The PDK used here is IHP SG13G2 with a modified .lib file: the timing, capacitance and power values were changed, while the .lef, .gds and wire RC files are unchanged. All results below are for the modified .lib, and differ from what the original PDK gives.

===== config.mk =====
export PLATFORM = ihp-sg13g2
export DESIGN_NAME = ocm_port_ctrl
export DESIGN_NICKNAME = d
export VERILOG_FILES = /design/src/rtl/ocm_port_ctrl.sv
export SDC_FILE = /design/constraint.sdc
export NUM_CORES = 1
export LEC_CHECK = 0
export BUFFER_PORTS_ARGS = -buffer_cell sg13g2_buf_2
export CORE_AREA = 25 25 286 548
export DETAILED_ROUTE_END_ITERATION = 8
export DIE_AREA = 0 0 311 573
export LIB_FILES = /design/modified/sg13g2_stdcell_typ_1p20V_25C.lib
export MAX_ROUTING_LAYER = Metal4
export PLACE_DENSITY = 0.59
export SYNTH_ARGS = -nofsm -noshare
export SYNTH_HDL_FRONTEND = slang
export SYNTH_SLANG_ARGS = --single-unit

===== constraint.sdc =====
create_clock -name sys_clk -period 13.51 [get_ports sys_clk]
set_input_delay 0.6755 -clock sys_clk [delete_from_list [all_inputs] [get_ports sys_clk]]
set_output_delay 0.6755 -clock sys_clk [all_outputs]
set_load 0.005 [all_outputs]

===== src/rtl/ocm_port_ctrl.sv =====
// ocm_port_ctrl: initiator for one sys_sram port.
// Converts a valid/ready request stream into active-low SRAM pins and
// returns read data through a credit-protected response FIFO.
//
// Handshake semantics (both streams): a transfer happens in a cycle where
// valid & ready are both 1 at the rising edge. req_ready never depends on
// req_valid. rsp_valid never depends on rsp_ready. Once rsp_valid is 1 it
// holds, with rsp_rdata stable, until the transfer happens.
module ocm_port_ctrl #(
  parameter int AW        = 12,
  parameter int DW        = 128,
  parameter int RSP_DEPTH = 4
) (
  input  logic          sys_clk,
  input  logic          sys_rst,
  input  logic          req_valid,
  output logic          req_ready,
  input  logic          req_write,
  input  logic [AW-1:0] req_addr,
  input  logic [DW-1:0] req_wdata,
  output logic          rsp_valid,
  input  logic          rsp_ready,
  output logic [DW-1:0] rsp_rdata,
  output logic          idle,
  output logic          CEN,
  output logic          WEN,
  output logic [AW-1:0] A,
  output logic [DW-1:0] D,
  input  logic [DW-1:0] Q
);

  localparam int PW = (RSP_DEPTH > 1) ? $clog2(RSP_DEPTH) : 1;
  localparam int CW = PW + 1;
  localparam int UW = CW + 1;

  logic [PW-1:0] wr_ptr_q, wr_ptr_d;
  logic [PW-1:0] rd_ptr_q, rd_ptr_d;
  logic [CW-1:0] count_q, count_d;
  logic          rd_pend_q, rd_pend_d;
  logic [DW-1:0] mem_q [RSP_DEPTH];
  logic [DW-1:0] mem_d [RSP_DEPTH];

  logic [UW-1:0] used;
  logic          fire;
  logic          push;
  logic          pop;

  // Credit check, SRAM pin generation and response-side outputs.
  // A read is only accepted if the FIFO is guaranteed a free slot for it
  // once its data returns; a pop in the same cycle does not count.
  always_comb begin
    used      = {1'b0, count_q} + {{CW{1'b0}}, rd_pend_q};
    req_ready = !sys_rst & (req_write | (used < UW'(RSP_DEPTH)));
    fire      = req_valid & req_ready;
    CEN       = !fire;
    WEN       = !(fire & req_write);
    A         = req_addr;
    D         = req_wdata;
    rsp_valid = (count_q != '0);
    rsp_rdata = rsp_valid ? mem_q[rd_ptr_q] : '0;
    idle      = (count_q == '0) & !rd_pend_q;
    push      = rd_pend_q;
    pop       = rsp_valid & rsp_ready;
  end

  // Next-state: Q is captured the cycle after a read access; pointers
  // wrap naturally because the depth is a power of two.
  always_comb begin
    rd_pend_d = fire & !req_write;
    mem_d     = mem_q;
    wr_ptr_d  = wr_ptr_q;
    rd_ptr_d  = rd_ptr_q;
    count_d   = count_q;
    if (push) begin
      mem_d[wr_ptr_q] = Q;
      wr_ptr_d        = wr_ptr_q + PW'(1);
    end
    if (pop) begin
      rd_ptr_d = rd_ptr_q + PW'(1);
    end
    case ({push, pop})
      2'b10:   count_d = count_q + CW'(1);
      2'b01:   count_d = count_q - CW'(1);
      default: count_d = count_q;
    endcase
  end

  // State registers; reset discards the in-flight read and all buffered data.
  always_ff @(posedge sys_clk or posedge sys_rst) begin
    if (sys_rst) begin
      rd_pend_q <= 1'b0;
      wr_ptr_q  <= '0;
      rd_ptr_q  <= '0;
      count_q   <= '0;
      for (int i = 0; i < RSP_DEPTH; i++) begin
        mem_q[i] <= '0;
      end
    end else begin
      rd_pend_q <= rd_pend_d;
      wr_ptr_q  <= wr_ptr_d;
      rd_ptr_q  <= rd_ptr_d;
      count_q   <= count_d;
      for (int i = 0; i < RSP_DEPTH; i++) begin
        mem_q[i] <= mem_d[i];
      end
    end
  end

endmodule


===== ihp-sg13g2_excerpts/config.mk =====
# Some lines of ihp-sg13g2/config.mk
# The design's config.mk overrides what is set with ?=.
export DONT_USE_CELLS += \
sg13g2_lgcp_1 \
sg13g2_sighold \
sg13g2_slgcp_1 \
sg13g2_dfrbp_2
export IO_PLACER_V ?= Metal2
export IO_PLACER_H ?= Metal3
export CORE_MARGIN ?= 17.5
export PLACE_DENSITY ?= 0.65
export MIN_ROUTING_LAYER    ?= Metal2
export MAX_ROUTING_LAYER    ?= Metal5

===== ihp-sg13g2_excerpts/tech.lef =====
# Some lines of ihp-sg13g2/lef/sg13g2_tech.lef
LAYER Metal2
  TYPE ROUTING ;
  DIRECTION VERTICAL ;
  PITCH 0.48 ;
  WIDTH 0.20 ;
END Metal2
LAYER Metal3
  TYPE ROUTING ;
  DIRECTION HORIZONTAL ;
  PITCH 0.42 ;
  WIDTH 0.20 ;
END Metal3
LAYER Metal4
  TYPE ROUTING ;
  DIRECTION VERTICAL ;
  PITCH 0.48 ;
  WIDTH 0.20 ;
END Metal4
LAYER Metal5
  TYPE ROUTING ;
  DIRECTION HORIZONTAL ;
  PITCH 0.42 ;
  WIDTH 0.20 ;
END Metal5
# Some lines of ihp-sg13g2/lef/sg13g2_stdcell.lef
SITE CoreSite
  CLASS CORE ;
  SIZE 0.48 BY 3.78 ;
END CoreSite

===== ihp-sg13g2_excerpts/setRC.tcl =====
# Some lines of ihp-sg13g2/setRC.tcl
# kohm/um and pF/um, for estimates until the routed wires are extracted.
set_layer_rc -layer Metal2 -resistance 2.53519E-03 -capacitance 1.69121E-04
set_layer_rc -layer Metal3 -resistance 1.54329E-03 -capacitance 1.82832E-04
set_layer_rc -layer Metal4 -resistance 6.31424E-04 -capacitance 1.66454E-04
set_layer_rc -layer Metal5 -resistance 6.84051E-04 -capacitance 8.57431E-05
set_wire_rc -signal -resistance 2.07259E-03 -capacitance 1.73072E-04
set_wire_rc -clock -resistance 2.48603E-03 -capacitance 1.44812E-04

===== ihp-sg13g2_excerpts/modified/cells.lib =====
/* modified .lib (not the original values) */
/* An excerpt, not the whole library; the values are the modified ones that the flow read. It holds,
   for a selection of cell families, the type with the most instances after synthesis (run 1). Some
   cells of the worst setup path after layout (run 1) are included. Delay tables are given for some
   arcs of that path, cut to the rows and columns near its slews and loads. Of an arc's conditions,
   only those that set its delay on the path are kept. Further tables are examples, with their first
   few index points only. Other cells, attributes and tables are omitted. */
/* /design/modified/sg13g2_stdcell_typ_1p20V_25C.lib (modified) */
library (sg13g2_stdcell_typ_1p20V_25C) {
  delay_model : table_lookup;
  capacitive_load_unit (1,pf);
  leakage_power_unit : "1pW";
  time_unit : "1ns";
  voltage_unit : "1V";
  nom_voltage : 1.2;
  power_lut_template (POWER_7x7ds1) {
    variable_1 : input_transition_time;
    variable_2 : total_output_net_capacitance;
  }
  lu_table_template (TIMING_DELAY_7x7ds1) {
    variable_1 : input_net_transition;
    variable_2 : total_output_net_capacitance;
  }
  power_lut_template (passive_POWER_7x1ds1) {
    variable_1 : input_transition_time;
  }
  cell (sg13g2_a21oi_1) {
    area : 9.072;
    cell_leakage_power : 130.504;
    pin (Y) {
      direction : "output";
      function : "!((A1*A2)+B1)";
      timing () {
        related_pin : "A1";
        timing_sense : negative_unate;
        timing_type : combinational;
        cell_rise (TIMING_DELAY_7x7ds1) {
          index_1 ("0.0186, 0.0966, 0.174");
          index_2 ("0.001, 0.0234, 0.039");
          values ( \
            "0.0530085, 0.201934, 0.303672", \
            "0.082092, 0.238613, 0.340829", \
            "0.0980124, 0.269451, 0.372968" \
          );
        }
      }
    }
    pin (A1) {
      direction : "input";
      capacitance : 0.00310434;
      rise_capacitance : 0.0030755;
      fall_capacitance : 0.00313318;
    }
    pin (A2) {
      direction : "input";
      capacitance : 0.00314097;
      rise_capacitance : 0.00318869;
      fall_capacitance : 0.00309325;
    }
    pin (B1) {
      direction : "input";
      capacitance : 0.00296464;
      rise_capacitance : 0.00303726;
      fall_capacitance : 0.00289202;
    }
  }
  cell (sg13g2_and2_1) {
    area : 9.072;
    cell_leakage_power : 147.243;
    pin (X) {
      direction : "output";
      function : "(A*B)";
      timing () {
        related_pin : "B";
        timing_sense : positive_unate;
        timing_type : combinational;
        cell_fall (TIMING_DELAY_7x7ds1) {
          index_1 ("0.0186, 0.0966");
          index_2 ("0.001, 0.0234");
          values ( \
            "0.0669748, 0.128582", \
            "0.106129, 0.168969" \
          );
        }
      }
      internal_power () {
        related_pin : "B";
        rise_power (POWER_7x7ds1) {
          index_1 ("0.0186, 0.0966, 0.174");
          index_2 ("0.001, 0.0234");
          values ( \
            "0.0103302, 0.0108622", \
            "0.0100043, 0.0104805", \
            "0.00994488, 0.0103419" \
          );
        }
      }
    }
    pin (A) {
      direction : "input";
      capacitance : 0.00292394;
      rise_capacitance : 0.00292603;
      fall_capacitance : 0.00292185;
    }
    pin (B) {
      direction : "input";
      capacitance : 0.00291654;
      rise_capacitance : 0.00297792;
      fall_capacitance : 0.00285515;
    }
  }
  cell (sg13g2_buf_1) {
    area : 7.2576;
    cell_leakage_power : 188.642;
    pin (X) {
      direction : "output";
      function : "A";
    }
    pin (A) {
      direction : "input";
      capacitance : 0.00244446;
      rise_capacitance : 0.00247615;
      fall_capacitance : 0.00241277;
    }
  }
  cell (sg13g2_buf_2) {
    area : 9.072;
    pin (X) {
      direction : "output";
      function : "A";
      timing () {
        related_pin : "A";
        timing_sense : positive_unate;
        timing_type : combinational;
        cell_fall (TIMING_DELAY_7x7ds1) {
          index_1 ("0.0186, 0.0966, 0.174");
          index_2 ("0.001, 0.0468");
          values ( \
            "0.0958449, 0.192432", \
            "0.152806, 0.251434", \
            "0.190256, 0.291874" \
          );
        }
      }
    }
    pin (A) {
      direction : "input";
      capacitance : 0.0028288;
      rise_capacitance : 0.00287604;
      fall_capacitance : 0.00278156;
    }
  }
  cell (sg13g2_dfrbpq_1) {
    area : 48.9888;
    cell_leakage_power : 587.093;
    pin (Q) {
      direction : "output";
      function : "IQ";
      timing () {
        related_pin : "CLK";
        timing_sense : non_unate;
        timing_type : rising_edge;
        cell_rise (TIMING_DELAY_7x7ds1) {
          index_1 ("0.0186, 0.0966, 0.174");
          index_2 ("0.039, 0.0648, 0.108, 0.18");
          values ( \
            "0.442336, 0.562359, 0.761994, 1.09462", \
            "0.506234, 0.625659, 0.825426, 1.15826", \
            "0.548881, 0.668287, 0.867993, 1.2007" \
          );
        }
      }
    }
    pin (CLK) {
      direction : "input";
      capacitance : 0.00312974;
      rise_capacitance : 0.00335537;
      fall_capacitance : 0.0028665;
      internal_power () {
        rise_power (passive_POWER_7x1ds1) {
          index_1 ("0.0186, 0.0966");
          values ( \
            "0.0173435, 0.016737" \
          );
        }
      }
    }
    pin (D) {
      direction : "input";
      capacitance : 0.00160417;
      rise_capacitance : 0.00159277;
      fall_capacitance : 0.00161558;
    }
    pin (RESET_B) {
      direction : "input";
      capacitance : 0.00574793;
      rise_capacitance : 0.00575915;
      fall_capacitance : 0.00573857;
    }
    ff (IQ,IQN) {
      clear : "RESET_B'";
      clocked_on : "CLK";
      next_state : "D";
    }
  }
  cell (sg13g2_inv_1) {
    area : 5.4432;
    cell_leakage_power : 58.593;
    pin (Y) {
      direction : "output";
      function : "!(A)";
      timing () {
        related_pin : "A";
        timing_sense : negative_unate;
        timing_type : combinational;
        cell_rise (TIMING_DELAY_7x7ds1) {
          index_1 ("0.0186, 0.0966");
          index_2 ("0.001, 0.0234");
          values ( \
            "0.0220042, 0.0908397", \
            "0.0426217, 0.136296" \
          );
        }
      }
    }
    pin (A) {
      direction : "input";
      capacitance : 0.0030395;
      rise_capacitance : 0.00309435;
      fall_capacitance : 0.00298465;
    }
  }
  cell (sg13g2_mux2_1) {
    area : 18.144;
    cell_leakage_power : 290.68;
    pin (X) {
      direction : "output";
      function : "(!S*A0)+(S*A1)";
      internal_power () {
        related_pin : "S";
        rise_power (POWER_7x7ds1) {
          index_1 ("0.0186, 0.0966");
          index_2 ("0.001, 0.0234, 0.039");
          values ( \
            "0.0161567, 0.0168341, 0.0168831", \
            "0.0159941, 0.0166372, 0.0167411" \
          );
        }
      }
    }
    pin (A0) {
      direction : "input";
      capacitance : 0.00278055;
      rise_capacitance : 0.00282301;
      fall_capacitance : 0.00273808;
    }
    pin (A1) {
      direction : "input";
      capacitance : 0.00288461;
      rise_capacitance : 0.0029269;
      fall_capacitance : 0.00284232;
    }
    pin (S) {
      direction : "input";
      capacitance : 0.00505031;
      rise_capacitance : 0.00509659;
      fall_capacitance : 0.00500403;
    }
  }
  cell (sg13g2_mux4_1) {
    area : 38.1024;
    pin (X) {
      direction : "output";
      function : "(A0*(!S0*!S1))+(A1*(S0*!S1))+(A2*(!S0*S1))+(A3*(S0*S1))";
      timing () {
        related_pin : "S1";
        timing_sense : negative_unate;
        timing_type : combinational;
        when : "(A0 * !A2 * !S0)";
        cell_fall (TIMING_DELAY_7x7ds1) {
          index_1 ("0.174, 0.3294, 0.6408, 1.263");
          index_2 ("0.001, 0.0234");
          values ( \
            "0.171648, 0.254001", \
            "0.203168, 0.28531", \
            "0.247862, 0.32984", \
            "0.307514, 0.390461" \
          );
        }
      }
    }
    pin (A0) {
      direction : "input";
      capacitance : 0.0027824;
      rise_capacitance : 0.00282588;
      fall_capacitance : 0.00273892;
    }
    pin (A1) {
      direction : "input";
      capacitance : 0.00275974;
      rise_capacitance : 0.00280055;
      fall_capacitance : 0.00271894;
    }
    pin (A2) {
      direction : "input";
      capacitance : 0.00278105;
      rise_capacitance : 0.0028228;
      fall_capacitance : 0.0027393;
    }
    pin (A3) {
      direction : "input";
      capacitance : 0.00284281;
      rise_capacitance : 0.00288339;
      fall_capacitance : 0.00280222;
    }
    pin (S0) {
      direction : "input";
      capacitance : 0.00824878;
      rise_capacitance : 0.00983066;
      fall_capacitance : 0.0066669;
    }
    pin (S1) {
      direction : "input";
      capacitance : 0.00501805;
      rise_capacitance : 0.0050733;
      fall_capacitance : 0.0049628;
    }
  }
  cell (sg13g2_nand3_1) {
    area : 9.072;
    cell_leakage_power : 96.7751;
    pin (Y) {
      direction : "output";
      function : "!(A*B*C)";
      timing () {
        related_pin : "A";
        timing_sense : negative_unate;
        timing_type : combinational;
        cell_rise (TIMING_DELAY_7x7ds1) {
          index_1 ("0.0186, 0.0966");
          index_2 ("0.001, 0.0234, 0.039");
          values ( \
            "0.0458573, 0.160003, 0.237401", \
            "0.0882366, 0.236939, 0.316825" \
          );
        }
      }
    }
    pin (A) {
      direction : "input";
      capacitance : 0.00354212;
      rise_capacitance : 0.00358636;
      fall_capacitance : 0.00349787;
    }
    pin (B) {
      direction : "input";
      capacitance : 0.00370167;
      rise_capacitance : 0.00383134;
      fall_capacitance : 0.00357201;
    }
    pin (C) {
      direction : "input";
      capacitance : 0.00366438;
      rise_capacitance : 0.00381331;
      fall_capacitance : 0.00351545;
    }
  }
  cell (sg13g2_nor2b_1) {
    area : 9.072;
    cell_leakage_power : 136.771;
    pin (Y) {
      direction : "output";
      function : "!(A+!B_N)";
      timing () {
        related_pin : "A";
        timing_sense : negative_unate;
        timing_type : combinational;
        cell_rise (TIMING_DELAY_7x7ds1) {
          index_1 ("0.0186, 0.0966");
          index_2 ("0.001, 0.0234, 0.039");
          values ( \
            "0.0494508, 0.235323, 0.361558", \
            "0.0815557, 0.284704, 0.4111" \
          );
        }
      }
    }
    pin (A) {
      direction : "input";
      capacitance : 0.00298195;
      rise_capacitance : 0.00305733;
      fall_capacitance : 0.00290657;
    }
    pin (B_N) {
      direction : "input";
      capacitance : 0.00231125;
      rise_capacitance : 0.00234205;
      fall_capacitance : 0.00228045;
    }
  }
  cell (sg13g2_o21ai_1) {
    area : 9.072;
    cell_leakage_power : 200.091;
    pin (Y) {
      direction : "output";
      function : "!((A1+A2)*B1)";
      timing () {
        related_pin : "A1";
        timing_sense : negative_unate;
        timing_type : combinational;
        cell_rise (TIMING_DELAY_7x7ds1) {
          index_1 ("0.0186, 0.0966");
          index_2 ("0.001, 0.0234, 0.039");
          values ( \
            "0.114299, 0.382402, 0.565983", \
            "0.163046, 0.437815, 0.621879" \
          );
        }
      }
    }
    pin (A1) {
      direction : "input";
      capacitance : 0.00364127;
      rise_capacitance : 0.00374131;
      fall_capacitance : 0.00354123;
    }
    pin (A2) {
      direction : "input";
      capacitance : 0.00360785;
      rise_capacitance : 0.00380974;
      fall_capacitance : 0.00340595;
    }
    pin (B1) {
      direction : "input";
      capacitance : 0.0034664;
      rise_capacitance : 0.00356359;
      fall_capacitance : 0.00336921;
    }
  }
  cell (sg13g2_or3_1) {
    area : 12.7008;
    cell_leakage_power : 170.692;
    pin (X) {
      direction : "output";
      function : "(A+B+C)";
      timing () {
        related_pin : "A";
        timing_sense : positive_unate;
        timing_type : combinational;
        cell_rise (TIMING_DELAY_7x7ds1) {
          index_1 ("0.0186, 0.0966");
          index_2 ("0.001, 0.0234");
          values ( \
            "0.0774677, 0.158636", \
            "0.12653, 0.208172" \
          );
        }
      }
    }
    pin (A) {
      direction : "input";
      capacitance : 0.00316496;
      rise_capacitance : 0.00317787;
      fall_capacitance : 0.00315207;
    }
    pin (B) {
      direction : "input";
      capacitance : 0.00308371;
      rise_capacitance : 0.00312854;
      fall_capacitance : 0.00303887;
    }
    pin (C) {
      direction : "input";
      capacitance : 0.00293176;
      rise_capacitance : 0.00304926;
      fall_capacitance : 0.00281427;
    }
  }
  cell (sg13g2_xnor2_1) {
    area : 14.5152;
    cell_leakage_power : 183.081;
    pin (Y) {
      direction : "output";
      function : "!(A^B)";
      timing () {
        related_pin : "A";
        timing_sense : non_unate;
        timing_type : combinational;
        cell_rise (TIMING_DELAY_7x7ds1) {
          index_1 ("0.0186, 0.0966, 0.174");
          index_2 ("0.001, 0.0234, 0.039");
          values ( \
            "0.0908415, 0.311313, 0.461499", \
            "0.136836, 0.365034, 0.515828", \
            "0.165409, 0.411433, 0.56353" \
          );
        }
      }
    }
    pin (A) {
      direction : "input";
      capacitance : 0.0059591;
      rise_capacitance : 0.00599428;
      fall_capacitance : 0.00592392;
    }
    pin (B) {
      direction : "input";
      capacitance : 0.00539361;
      rise_capacitance : 0.00541619;
      fall_capacitance : 0.00537103;
    }
  }
}

# results with the modified .lib
## After elaboration in Yosys (flattened, before gate mapping)

Cells that the tools add are included.

| cells by class | value |
|---|---|
| $add $sub $neg | 5 |
| order comparisons | 4 |
| eq/ne operators | 2 |
| muxes and demuxes | 8 |
| bitwise logic cells | 9 |
| reductions and logical operators | 9 |

Operators with widths:

| cell | count |
|---|---|
| bitwise mux 512 bit | 1 |
| 2-to-1 mux 128 bit | 4 |
| binary-select mux 128 bit (select 2 bit) | 1 |
| demux 128 bit (select 2 bit) | 1 |
| bitwise AND 1 bit | 6 |
| >= comparator 3 bit (second input constant) | 2 |
| NOT 2 -> 3 bit | 2 |
| one-hot mux 3 bit (2 select lines) | 1 |
| zero test 1 bit | 5 |
| adder 2 x 1 -> 2 bit (second input constant) | 2 |
| adder 3 x 1 -> 4 bit | 1 |
| less-than comparator 4 x 3 -> 1 bit (second input constant) | 1 |
| adder 3 x 1 -> 3 bit (second input constant) | 1 |
| zero test 3 bit | 1 |
| less-than comparator 3 x 1 -> 1 bit (second input constant) | 1 |
| nonzero test 3 bit | 1 |
| subtractor 3 x 1 -> 3 bit (second input constant) | 1 |
| == test 2 x 1 -> 1 bit (second input constant) | 1 |
| == test 2 bit (second input constant) | 1 |
| nonzero test 2 bit | 1 |
| logical AND 1 bit | 1 |
| OR 1 bit | 1 |

| storage, ports and cells | value |
|---|---|
| flip-flop bits (word level) | 520 |
| input bits | 273 |
| output and inout port bits | 273 |
| word-level logic and storage cells | 45 |

## Depth between registers and ports, before layout

Gate-level depths: netlist (run 1).

| logic depth | value |
|---|---|
| word-level depth | 7 |
| mapped depth | 7 |
| depth with buffers taken out | 3 |

## Worst setup path after synthesis (run 1)

Ideal clock, no wire load.

| timing | value |
|---|---|
| path kind | reg2out |
| start | register rd_ptr_q[1] |
| end | output rsp_rdata[39] |
| data arrival time | 1.293 ns |
| data required time | 12.835 ns |
| setup slack | 11.541 ns |
| stages on the path, launching flop included | 6 |
| buffers on the path | 3 |
| cells stage by stage | dfrbpq_1 buf_8 buf_8 buf_2 mux4_1 and2_1 |

| between the ends | value |
|---|---|
| longest elaborated chain between the ends | 5 |

Ends and longest elaborated chain:

| what | line | text |
|---|---|---|
| start: declaration | 37 | `logic [PW-1:0] rd_ptr_q, rd_ptr_d;` |
| start signal: assignment | 101 | `rd_ptr_q <= rd_ptr_d;` |
| NOT 2 -> 3 bit (not written as such) | 60 | `rsp_rdata = rsp_valid ? mem_q[rd_ptr_q] : '0;` |
| binary-select mux 128 bit (select 2 bit) | 60 |  |
| 2-to-1 mux 128 bit (not written as such) (2 in a row) | 60 |  |
| 2-to-1 mux 128 bit | 60 |  |
| end: declaration | 23 | `output logic [DW-1:0] rsp_rdata,` |

Every way passes these cells. The select of a mux whose other input is x is not followed.

## Worst setup path after layout (run 1)

| timing | value |
|---|---|
| start | register rd_ptr_q[0] |
| end | output rsp_rdata[16] |

Same word-level chain as after synthesis.

## The excerpt's cells in the synthesized netlist (run 1)

Instances and area:

| library cell | count | area (um2) |
|---|---|---|
| dfrbpq_1 | 520 | 25474.2 |
| mux2_1 | 513 | 9307.9 |
| buf_1 | 145 | 1052.4 |
| mux4_1 | 128 | 4877.1 |
| and2_1 | 128 | 1161.2 |
| buf_2 | 24 | 217.7 |
| xnor2_1 | 4 | 58.1 |
| nor2b_1 | 4 | 36.3 |
| inv_1 | 4 | 21.8 |
| a21oi_1 | 3 | 27.2 |
| nand3_1 | 3 | 27.2 |
| or3_1 | 1 | 12.7 |
| o21ai_1 | 1 | 9.1 |
| types not in the excerpt (15) | 100 | 2112.0 |
| all cells | 1578 | 44394.7 |

## Slew, load and delay along the final worst setup path (run 1)

Loads are pin plus wire capacitance. Wire resistance can move a delay away from a plain table lookup.

| launch | value |
|---|---|
| path kind | reg2out |
| launch clock arrival | 0.5935 ns |

Arcs:

| library cell | pins | transitions | wire delay to the input (ns) | input transition (ns) | fanout | load (pF) | cell delay (ns) | output arrival (ns) |
|---|---|---|---|---|---|---|---|---|
| dfrbpq_1 | CLK -> Q | rise -> rise | 0.0000 | 0.0416 | 8 | 0.0726 | 0.6152 | 1.2087 |
| buf_1 | A -> X | rise -> rise | 0.0029 | 0.4963 | 6 | 0.0722 | 0.5691 | 1.7807 |
| buf_1 | A -> X | rise -> rise | 0.0013 | 0.4681 | 6 | 0.0746 | 0.5717 | 2.3537 |
| buf_1 | A -> X | rise -> rise | 0.0039 | 0.4831 | 6 | 0.0497 | 0.4683 | 2.8258 |
| buf_1 | A -> X | rise -> rise | 0.0007 | 0.3269 | 8 | 0.0594 | 0.4734 | 3.3000 |
| buf_1 | A -> X | rise -> rise | 0.0026 | 0.3877 | 8 | 0.0652 | 0.5130 | 3.8156 |
| mux4_1 | S1 -> X | rise -> fall | 0.0009 | 0.4237 | 1 | 0.0107 | 0.2521 | 4.0687 |
| and2_1 | B -> X | fall -> fall | 0.0001 | 0.0779 | 1 | 0.0033 | 0.1032 | 4.1720 |
| buf_2 | A -> X | fall -> fall | 0.0000 | 0.0294 | 1 | 0.0103 | 0.1233 | 4.2954 |

| at the end point | value |
|---|---|
| data arrival time | 4.2955 ns |
| data required time | 12.8345 ns |
| setup slack | 8.5390 ns |

# results with the modified .lib
==> impl_metrics.tcl, run 1 <==
set metrics [dict create \
    status "finished with violations" \
    violations "fanout limit" \
    p_comb_share_pct 26.7 \
    grt_max_degree 17 \
    drv_slew 0 \
    critPathBufInv 6 \
    synth_largest_area_cell "dfrbpq_1" \
    period_share_pct 36.8 \
    holdCritPathClass "primary input to register" \
    grt_util_metal4_pct 0.241 \
    dp_slack_ps 8180 \
    clk_pin_slew_ps 40 \
    fin_ws_ps 8540 \
    vdd.ir_drop.worst_mv 2.50 \
    nWellTaps 0 \
    grt.busiest_layer "Metal2" \
    insertion_delay_ps 600 \
    clkPwrFrac_pct 20.6 \
    cts.sinks 520 \
    period_needed_ps 4970 \
    slowest_delay_ps 620 \
    start_util_pct 33.0 \
    drive_gt1_share_pct 19.2 \
    yosysWarnings 1 \
    power_density_mw_per_mm2 197 \
    synth_seq_area_share_pct 57.4 \
    postCtsSetupBuffers 0 \
    h-tree-depth 4 \
    avgViaCountPerCell 7.15 \
    dp_hpwl_um 65400 \
    cts_buffers 82 \
    synthesis.area_mm2 0.0444 \
    drv_fanout 1 \
    switchingPower_mw 1.47 \
    endpoint_kind "primary output" \
    path_max_fanout 8 \
    ys_ff_latch 520 \
    place_area_mm2 0.0452 \
    grtUsagemetal3_pct 9.83 \
    cpMaxStageDelayCell "dfrbpq_1" \
    max_freq_mhz 201 \
    design_area_mm2 0.0496 \
    power_leakage_nw 8630 \
    die_h_um 573 \
    setup_tns_ps 0 \
    setup_viol 0 \
    die_x_um 311 \
    drv_cap 0 \
    drt-total-wl_um 86800 \
    dr.first_iter.drc_count 513 \
    path_cells "buf_1 > buf_1 > buf_1 > buf_1 > buf_1 > mux4_1 > and2_1 > buf_2" \
    cts_resized 0 \
    hold_buffers 0 \
    swShare_pct 15.1 \
    final_cell_mix "dfrbpq_1 (520), mux2_1 (513), buf_2 (265)" \
    cts_tree "built" \
    startpoint_type "register" \
    metal2_usage_pct 15.8 \
    worstPathRequired_ps 12830 \
    hold_viol 0 \
    first_pass_iters 4 \
    cp.arrival_ps 4300 \
    synth_top_area_share_pct 57.4 \
    port_buffers 265 \
    intPower_mw 8.28 \
    rows 137 \
    pwr-share-seq_pct 52.7 \
    postSynthAreaPerCell_um2 28.1 \
    remaining_drc_errors 0 \
    synth_cells 1578 \
    ios 546 \
    crit_family "buffers and inverters" \
    criticalPathCategory "register to primary output" \
    clock_skew_ps 8.95 \
    rsz0062_at_grt "no" \
    syn_nets 1851 \
    dieArea_mm2 0.178 \
    drtAntennaViolNets 0 \
    grt.overflow.total 0 \
    clockBufferDepth 3 \
    synth_area_leaders "dfrbpq_1 (57%), mux2_1 (21%), mux4_1 (11%), and2_1 (2.6%), buf_8 (2.4%)" \
    wl_per_cell_um 45.4 \
    slew_headroom_pct 71.6 \
    nets 2170 \
    worstMarginPinSlew_ps 712 \
    antenna_found_initial 0 \
    cts_root_buf "buf_16" \
    antenna_cells 0 \
    grt_usage_pct 8.72 \
    fillCellCount 7987 \
    core_area_mm2 0.135 \
    final_common_cell "dfrbpq_1" \
    first_global_vias 15700 \
    area_growth_pct 11.8 \
    gp_congestion 0.660 \
    crit_path_frequent_cell "buf_1" \
    vias 13700 \
    grt_pass1_wl_um 128000 \
    ys_types 28 \
]
[final timing paths]
path	startpoint	endpoint	slack, ps	cells after the start
worst max-delay path	rd_ptr_q[0]$_DFFE_PP0P_	rsp_rdata[16]	8540	8
worst min-delay path	Q[89]	mem_q[345]$_DFFE_PP0P_	360	2
worst max register to register	wr_ptr_q[0]$_DFFE_PP0P_	mem_q[27]$_DFFE_PP0P_	9260	9
worst min register to register	mem_q[63]$_DFFE_PP0P_	mem_q[63]$_DFFE_PP0P_	480	1
max in group asynchronous	sys_rst	mem_q[146]$_DFFE_PP0P_	8860	11
min in group asynchronous	sys_rst	mem_q[231]$_DFFE_PP0P_	560	2
[worst register-to-register path, stage delays in order, from the launching register on]
cell,delay (ps)
dfrbpq_1,400
nand3_1,200
buf_1,430
buf_1,460
buf_1,520
buf_1,470
buf_1,430
buf_1,400
buf_1,490
mux2_1,260
[registers in the layout, summed over array words and instances, names as in the netlist]
| name | count |
|---|---|
| mem_q | 512 |
| count_q | 3 |
| rd_ptr_q | 2 |
| wr_ptr_q | 2 |
| push | 1 |
[synth_stat cells]
master	count
nor2_2	1
buf_4	28
buf_8	45
buf_1	145
inv_2	1
a221oi_1	2
xnor2_1	4
a21oi_1	3
and3_1	1
dfrbpq_1	520
inv_1	4
nor2_1	2
or3_1	1
o21ai_1	1
nor2b_1	4
nand2_2	1
buf_16	10
nand3_1	3
xor2_1	2
nand3b_1	1
mux4_1	128
nor3_2	1
nand2b_1	2
and2_1	128
buf_2	24
and4_1	1
nand2_1	2
mux2_1	513
[final cells by class]
class | instances | area, um2 | area share, %
repair buffers | 487 | 4020 | 8.09
flip-flops and latches | 520 | 25500 | 51.3
inverters | 5 | 29.0 | 0.0585
clock buffers | 97 | 4400 | 8.87
multi-input cells | 801 | 15700 | 31.6
[logic make-up (layout without fill, tap and decap cells)]
kind of cell / count (synthesis) / count (layout) / synth area share (%)
xor+xnor: 6 / 6 / 0.196
compound gates: 6 / 6 / 0.147
simple gates: 148 / 148 / 3.07
mux: 641 / 641 / 32.0
flops: 520 / 520 / 57.4
buf+inv: 257 / 589 / 7.25
[power by group through the flow]
stage / Combinational [mW] / Sequential, mW / Clock, mW
after floorplan: 2.05 / 5.24 / 0
after global placement: 2.63 / 5.17 / 0
after detailed placement: 2.64 / 5.19 / 0
after CTS: 2.65 / 5.15 / 2.02
after global routing: 2.77 / 5.20 / 2.08
final: 2.60 / 5.14 / 2.01
[through the flow]
step / hold slack, ps / cells / power [mW] / util (%)
2_1_floorplan: 445 / 1578 / 7.29 / -
3_3_place_gp: 458 / 1813 / 7.80 / 33.6
3_5_place_dp: 461 / 1813 / 7.83 / 33.6
4_1_cts: 239 / 1910 / 9.83 / 36.8
5_1_grt: 229 / 1910 / 10.1 / 36.8
6_report: 364 / 1910 / 9.76 / 36.8
[routing by layer]
| metal | wire length, um | part of all wire, % | up-vias |
|---|---|---|---|
| Metal2 | 46900 | 54 | 6690 |
| Metal5 | 0 | 0 | - |
| Metal1 | - | - | 6778 |
| Metal3 | 38700 | 45 | 185 |
| Metal4 | 1230 | 1.4 | 0 |
Note: power is estimated with default switching activity, not from simulation.
==> inputs of run 2 (changes only) <==
==> config.mk (replaced) <==
export PLATFORM = ihp-sg13g2
export DESIGN_NAME = ocm_port_ctrl
export DESIGN_NICKNAME = d
export VERILOG_FILES = /design/src/rtl/ocm_port_ctrl.sv
export SDC_FILE = /design/constraint.sdc
export NUM_CORES = 1
export LEC_CHECK = 0
export ABC_AREA = 1
export BUFFER_PORTS_ARGS = -buffer_cell sg13g2_buf_2
export CORE_AREA = 25 25 308 593
export DETAILED_ROUTE_END_ITERATION = 8
export DIE_AREA = 0 0 333 618
export LIB_FILES = /design/modified/sg13g2_stdcell_typ_1p20V_25C.lib
export MAX_ROUTING_LAYER = Metal4
export PLACE_DENSITY = 0.58
export SYNTH_ARGS = -nofsm -noshare
export SYNTH_HDL_FRONTEND = slang
export SYNTH_SLANG_ARGS = --single-unit
==> constraint.sdc (replaced) <==
create_clock -name sys_clk -period 4.33 [get_ports sys_clk]
set_input_delay 0.2165 -clock sys_clk [delete_from_list [all_inputs] [get_ports sys_clk]]
set_output_delay 0.2165 -clock sys_clk [all_outputs]
set_load 0.005 [all_outputs]
# results with the modified .lib
==> run 2 against run 1 <==
  * The run still ends with fanout limit unresolved
  * Clock skew is 7.2 ps higher
  * Sequential power increased to 2.9 times the previous value
  * Non-clock buffer count increased by 355
  * Utilization is 0.18 points lower
  * Cell count up 87%
  * Count of clock-buffer cells in the layout is the same
  * Clock power grew to 3.1 times the previous value
  * Routed wire length is 31% higher
  * Global-route usage rose by 1.2 points
  * Via count grew 59%
  * Register-to-register slack got worse by 8200 ps
  * Critical path type unchanged
  * Largest power group unchanged
  * Highest routed layer unchanged
==> impl_metrics.tcl, run 2 <==
set metrics [dict create \
    status "finished with violations" \
    violations "fanout limit" \
    remaining_drc_errors 0 \
    cts_tree "built" \
    die_h_um 618 \
    worstMarginPinSlew_ps 662 \
    synthesis.area_mm2 0.0524 \
    worstPathRequired_ps 4110 \
    die_x_um 333 \
    ios 546 \
    postCtsSetupBuffers 0 \
    nets 3823 \
    path_max_fanout 8 \
    endpoint_kind "primary output" \
    drv_slew 0 \
    synth_top_area_share_pct 48.6 \
    grt_usage_pct 9.88 \
    hold_buffers 131 \
    synth_flop_cell "dfrbpq_1" \
    clock_skew_ps 16.2 \
    synth.most_common_cell "dfrbpq_1" \
    antenna_found_initial 0 \
    nWellTaps 0 \
    period_share_pct 84.4 \
    synth_largest_area_cell "dfrbpq_1" \
    synth_cells 2982 \
    design_area_mm2 0.0583 \
    antenna_cells 0 \
    cts_resized 0 \
    crit_path_frequent_cell "buf_1" \
    final_cell_mix "dfrbpq_1 (520), a21oi_2 (450), a21oi_1 (450)" \
    finish.utilization_pct 36.6 \
    path_cells "buf_2 > buf_1 > buf_1 > buf_1 > buf_1 > a21oi_1 > o21ai_1 > a21oi_1 > buf_2" \
    syn_nets 3255 \
    largest_reg_flops 512 \
    critPathBufInv 6 \
    dr.first_iter.drc_count 1029 \
    rows 149 \
    synth_seq_area_share_pct 48.6 \
    slowest_delay_ps 440 \
    period_needed_ps 3660 \
    insertion_delay_ps 610 \
    clkPwrFrac_pct 22.0 \
    slew_headroom_pct 73.6 \
    vdd.ir_drop.worst_mv 5.18 \
    setup_tns_ps 0 \
    rsz0062_at_grt "no" \
    cts_root_buf "buf_16" \
    holdCritPathClass "primary input to register" \
    grt_max_degree 17 \
    area_growth_pct 11.1 \
    top_regs "mem_q (512), count_q (3)" \
    cp.arrival_ps 3440 \
    first_global_vias 22700 \
    cpMaxStageDelayCell "dfrbpq_1" \
    p_comb_share_pct 25.5 \
    vias 21700 \
    synthTopCellsByCount "dfrbpq_1 (520), a21oi_1 (450), a21oi_2 (450)" \
    dieArea_mm2 0.206 \
    ys_ff_latch 520 \
    startpoint_type "register" \
    postSynthAreaPerCell_um2 17.6 \
    avgViaCountPerCell 6.08 \
    yosysWarnings 1 \
    start_util_pct 33.0 \
    power_leakage_nw 10000 \
    place_area_mm2 0.0517 \
    grt.overflow.total 0 \
    h-tree-depth 4 \
    dp_hpwl_um 88200 \
    synth_area_leaders "dfrbpq_1 (49%), a21oi_2 (12%), a21oi_1 (7.8%), nor2_2 (6.3%), buf_16 (5.1%)" \
    max_freq_mhz 274 \
    drv_cap 0 \
    largest_register "mem_q" \
    cts_buffers 82 \
    drive_gt1_share_pct 32.9 \
    drtAntennaViolNets 0 \
    cts.sinks 520 \
    fillCellCount 10200 \
    port_buffers 265 \
    power_density_mw_per_mm2 492 \
    hold_viol 0 \
    final_common_cell "dfrbpq_1" \
    grt_pass1_wl_um 169000 \
    intPower_mw 22.5 \
    criticalPathCategory "register to primary output" \
    drt-total-wl_um 113000 \
    core_area_mm2 0.159 \
    clk_pin_slew_ps 40 \
    first_pass_iters 5 \
    ys_types 22 \
    gp_congestion 0.650 \
    drv_fanout 1 \
    switchingPower_mw 6.16 \
    setup_viol 0 \
    pwr-share-seq_pct 52.5 \
    swShare_pct 21.5 \
    crit_family "buffers and inverters" \
    clockBufferDepth 3 \
    wl_per_cell_um 31.8 \
]
run 2: cell types whose count changed after synthesis, moves of 255 or more:
cell     before  now
o21ai_1       1  256
nor2_2        1  304
inv_1         4  401
mux2_1      513    1
a21oi_2       0  450
a21oi_1       3  450
run 2: cell families (layout without fill, tap and decap cells):
group	count (synthesis)	in the layout	share of synthesized area, %
buf+inv	764	1345	16.9
mux	1	1	0.0346
flops	520	520	48.6
compound gates	1156	1156	24.7
xor+xnor	4	4	0.111
simple gates	537	537	9.65
run 2: final timing paths:
check,start,end,slack (ps),depth (start not counted)
max,rd_ptr_q[0]$_DFFE_PP0P_,rsp_rdata[66],670,9
min,Q[47],mem_q[303]$_DFFE_PP0P_,80,3
max reg2reg,push$_DFF_PP0_,mem_q[95]$_DFFE_PP0P_,1110,8
min reg2reg,mem_q[181]$_DFFE_PP0P_,mem_q[181]$_DFFE_PP0P_,500,2
max in group asynchronous,sys_rst,mem_q[239]$_DFFE_PP0P_,1980,7
min in group asynchronous,sys_rst,mem_q[247]$_DFFE_PP0P_,680,3
run 2: power by group through the flow:
stage / clock (mW) / combinational, mW / sequential (mW)
after floorplan: 0 / 5.43 / 15.1
after global placement: 0 / 7.26 / 15.2
after detailed placement: 0 / 7.33 / 15.2
after CTS: 6.36 / 7.46 / 15.1
after global routing: 6.54 / 8.16 / 15.2
final: 6.31 / 7.31 / 15.1
run 2: worst register-to-register path, stage delays in order, from the launching register on:
cell	delay, ps
dfrbpq_1	670
inv_16	100
nor3_2	570
buf_8	400
buf_8	190
buf_1	360
buf_1	510
nor2_2	140
a21oi_2	80
run 2: per-layer routing:
layer / wire, um / global-route usage [%] / vias up / share of wire (%)
Metal4: 2730 / 0.413 / 0 / 2.4
Metal3: 45300 / 10.1 / 342 / 40
Metal5: 0 / - / - / 0
Metal2: 65300 / 19.0 / 10200 / 58
Metal1: - / - / 11100 / -
run 2: metrics by stage:
stage | hold slack, ps | total power [mW] | setup WS, ps | std cells
2_1_floorplan | 308 | 20.5 | 776 | 2982
3_3_place_gp | 433 | 22.4 | 1270 | 3333
3_5_place_dp | 433 | 22.5 | 934 | 3335
4_1_cts | 18.3 | 28.9 | 521 | 3563
5_1_grt | 17.8 | 29.9 | 244 | 3563
6_report | 76.7 | 28.7 | 674 | 3563
run 2: layout make-up:
cell class / count / area, um2 / share of cell area, %
clock buffers: 97 / 4400 / 7.55
inverters: 406 / 2260 / 3.88
multi-input cells: 1698 / 18100 / 31.0
flip-flops and latches: 520 / 25500 / 43.7
repair buffers: 842 / 8050 / 13.8
==> inputs of run 3 (changes only) <==
--- a/config.mk
+++ b/config.mk
@@ -12,7 +12,7 @@
 export DIE_AREA = 0 0 333 618
 export LIB_FILES = /design/modified/sg13g2_stdcell_typ_1p20V_25C.lib
 export MAX_ROUTING_LAYER = Metal4
-export PLACE_DENSITY = 0.58
+export PLACE_DENSITY = 0.56
 export SYNTH_ARGS = -nofsm -noshare
 export SYNTH_HDL_FRONTEND = slang
 export SYNTH_SLANG_ARGS = --single-unit
==> constraint.sdc (replaced) <==
create_clock -name sys_clk -period 3.6 [get_ports sys_clk]
set_input_delay 0.18 -clock sys_clk [delete_from_list [all_inputs] [get_ports sys_clk]]
set_output_delay 0.18 -clock sys_clk [all_outputs]
set_load 0.005 [all_outputs]
# results with the modified .lib
==> run 3 against run 2 <==
  * The flow still finishes with violations (fanout limit)
  * Hold slack gained 280 ps
  * Clock skew increased by 1.0 ps
  * Power grew 20%
  * Via count is 1.5% lower
  * Setup slack worse by 180 ps
  * First-iteration DRC count up 4.1%
  * Sequential share of layout area fell by 0.11 points
  * Non-clock buffer count grew 3
  * Count of clock-buffer cells in the layout stayed put
  * Flip-flop and latch count unchanged
  * Cell area is 0.26% higher
  * Cell count up 0.11%
==> impl_metrics.tcl, run 3 (same netlist as run 2, synthesis figures left out) <==
set metrics [dict create \
    status "finished with violations" \
    violations "fanout limit" \
    drv_cap 0 \
    port_buffers 265 \
    dieArea_mm2 0.206 \
    ios 546 \
    area_growth_pct 11.4 \
    intPower_mw 27.1 \
    gp_congestion 0.650 \
    finalNonFillerCells 3567 \
    antenna_found_initial 1 \
    worstHoldStart "req_addr[0]" \
    fin_ws_ps 491 \
    cts_buffers 82 \
    cts_tree "built" \
    criticalPathCategory "register to primary output" \
    nWellTaps 0 \
    grt_max_degree 17 \
    dp_hpwl_um 85700 \
    crit_start "rd_ptr_q[1]$_DFFE_PP0P_" \
    period_share_pct 86.4 \
    setup_viol 0 \
    first_global_vias 22300 \
    start_util_pct 33.0 \
    h-tree-depth 4 \
    core_area_mm2 0.159 \
    power_leakage_nw 10100 \
    r2r_start "push$_DFF_PP0_" \
    top_regs "mem_q (512), count_q (3)" \
    rsz0062_at_grt "no" \
    power_density_mw_per_mm2 590 \
    first_pass_iters 5 \
    path_max_fanout 8 \
    switchingPower_mw 7.34 \
    clkPwrFrac_pct 22.1 \
    nets 3826 \
    cp.arrival_ps 2930 \
    drt-total-wl_um 111000 \
    p_comb_share_pct 25.4 \
    metal3_length_um 45100 \
    insertion_delay_ps 610 \
    worstMarginPinSlew_ps 606 \
    period_needed_ps 3110 \
    fillCellCount 10100 \
    die_x_um 333 \
    grt.overflow.total 0 \
    largest_reg_flops 512 \
    drtAntennaViolNets 0 \
    vias 21400 \
    hold_depth 0 \
    holdPathEnd "A[0]" \
    postCtsSetupBuffers 0 \
    cts.sinks 520 \
    avgViaCountPerCell 5.99 \
    regToRegSetupSlack_ps 910 \
    r2r-end "mem_q[375]$_DFFE_PP0P_" \
    final_cell_mix "dfrbpq_1 (519), a21oi_2 (450), a21oi_1 (450)" \
    dr.first_iter.drc_count 1071 \
    clockBufferDepth 3 \
    metal4_length_um 2350 \
    r2r_cells 7 \
    wl_metal2_um 63400 \
    slew_headroom_pct 75.8 \
    fin_total_pwr_mw 34.5 \
    wl_per_cell_um 31.1 \
    hold_viol 0 \
    swShare_pct 21.3 \
    remaining_drc_errors 0 \
    setup_tns_ps 0 \
    dp_slack_ps 782 \
    final_common_cell "dfrbpq_1" \
    grt_usage_pct 9.67 \
    startpoint_type "register" \
    vdd.ir_drop.worst_mv 12.7 \
    clk_pin_slew_ps 40 \
    endpoint_kind "primary output" \
    rows 149 \
    drive_gt1_share_pct 33.8 \
    holdCritPathClass "primary input to primary output" \
    clock_skew_ps 17.2 \
    max_freq_mhz 322 \
    grt_pass1_wl_um 165000 \
    dp.cells 3337 \
    drv_slew 0 \
    pwr-share-seq_pct 52.5 \
    cts_root_buf "buf_16" \
    die_h_um 618 \
    largest_register "mem_q" \
    drv_fanout 1 \
    worstPathRequired_ps 3420 \
]
run 3: cell types whose count changed in the layout (fill, tap and decap cells not counted):
cell and delta:
buf_2 +23, dfrbpq_1 -1, antennanp +1, dlygate4sd3_1 +1, dfrbpq_2 +1, buf_8 +2
buf_4 +5, buf_1 -28
run 3: metrics by stage:
step                      cell area [um2]  hold WS, ps  utilization (%)
after floorplan                     52400          271                -
after detailed placement            51800          360             32.6
after global placement              51800          360             32.6
after global routing                58400          360             36.7
after CTS                           58400          360             36.7
final                               58400          360             36.7
run 3: how the worst max path moves through the flow:
stage                             endpoint  slack (ps)  cells past startpoint
CTS                          rsp_rdata[57]         120                      8
global route                 rsp_rdata[30]          60                      7
finish                       rsp_rdata[26]         490                      8
detailed placement  mem_q[375]$_DFFE_PP0P_         780                      7
global placement    mem_q[375]$_DFFE_PP0P_         820                      7
floorplan           count_q[0]$_DFFE_PP0P_          80                      1
run 3: metal layers:
| metal | global-route usage, % | share of wire, % | vias up |
|---|---|---|---|
| Metal5 | - | 0 | - |
| Metal4 | 0.370 | 2.1 | 0 |
| Metal3 | 10.1 | 41 | 306 |
| Metal2 | 18.4 | 57 | 9883 |
| Metal1 | - | - | 11200 |
run 3: power groups by stage:
stage	registers (mW)	clock network, mW	logic, mW
5_1_grt	18.3	7.90	9.82
3_3_place_gp	18.2	0	8.74
4_1_cts	18.1	7.68	8.96
3_5_place_dp	18.3	0	8.80
2_1_floorplan	18.1	0	6.53
6_report	18.1	7.61	8.76
run 3: critical path, cell delays in order (launching register included):
cell and delay (ps):
dfrbpq_1 490, buf_4 400, buf_2 310, buf_1 270
buf_1 330, a21oi_1 110, o21ai_1 120, a21oi_1 120
buf_2 170
run 3: cell type report:
| type | count | area [um2] | area share [%] |
|---|---|---|---|
| clock buffers | 97 | 4400 | 7.53 |
| multi-input cells | 1698 | 18100 | 30.9 |
| inverters | 406 | 2260 | 3.87 |
| repair buffers | 845 | 8190 | 14.0 |
| flip-flops and latches | 520 | 25500 | 43.6 |
| diodes | 1 | 5.44 | 0.00932 |
run 3: timing repair:
item,4_1_cts,5_1_grt
hold buffers,132,0
hold endpoints to repair,517,0
resized for setup,0,5
endpoints found under the setup margin,0,21
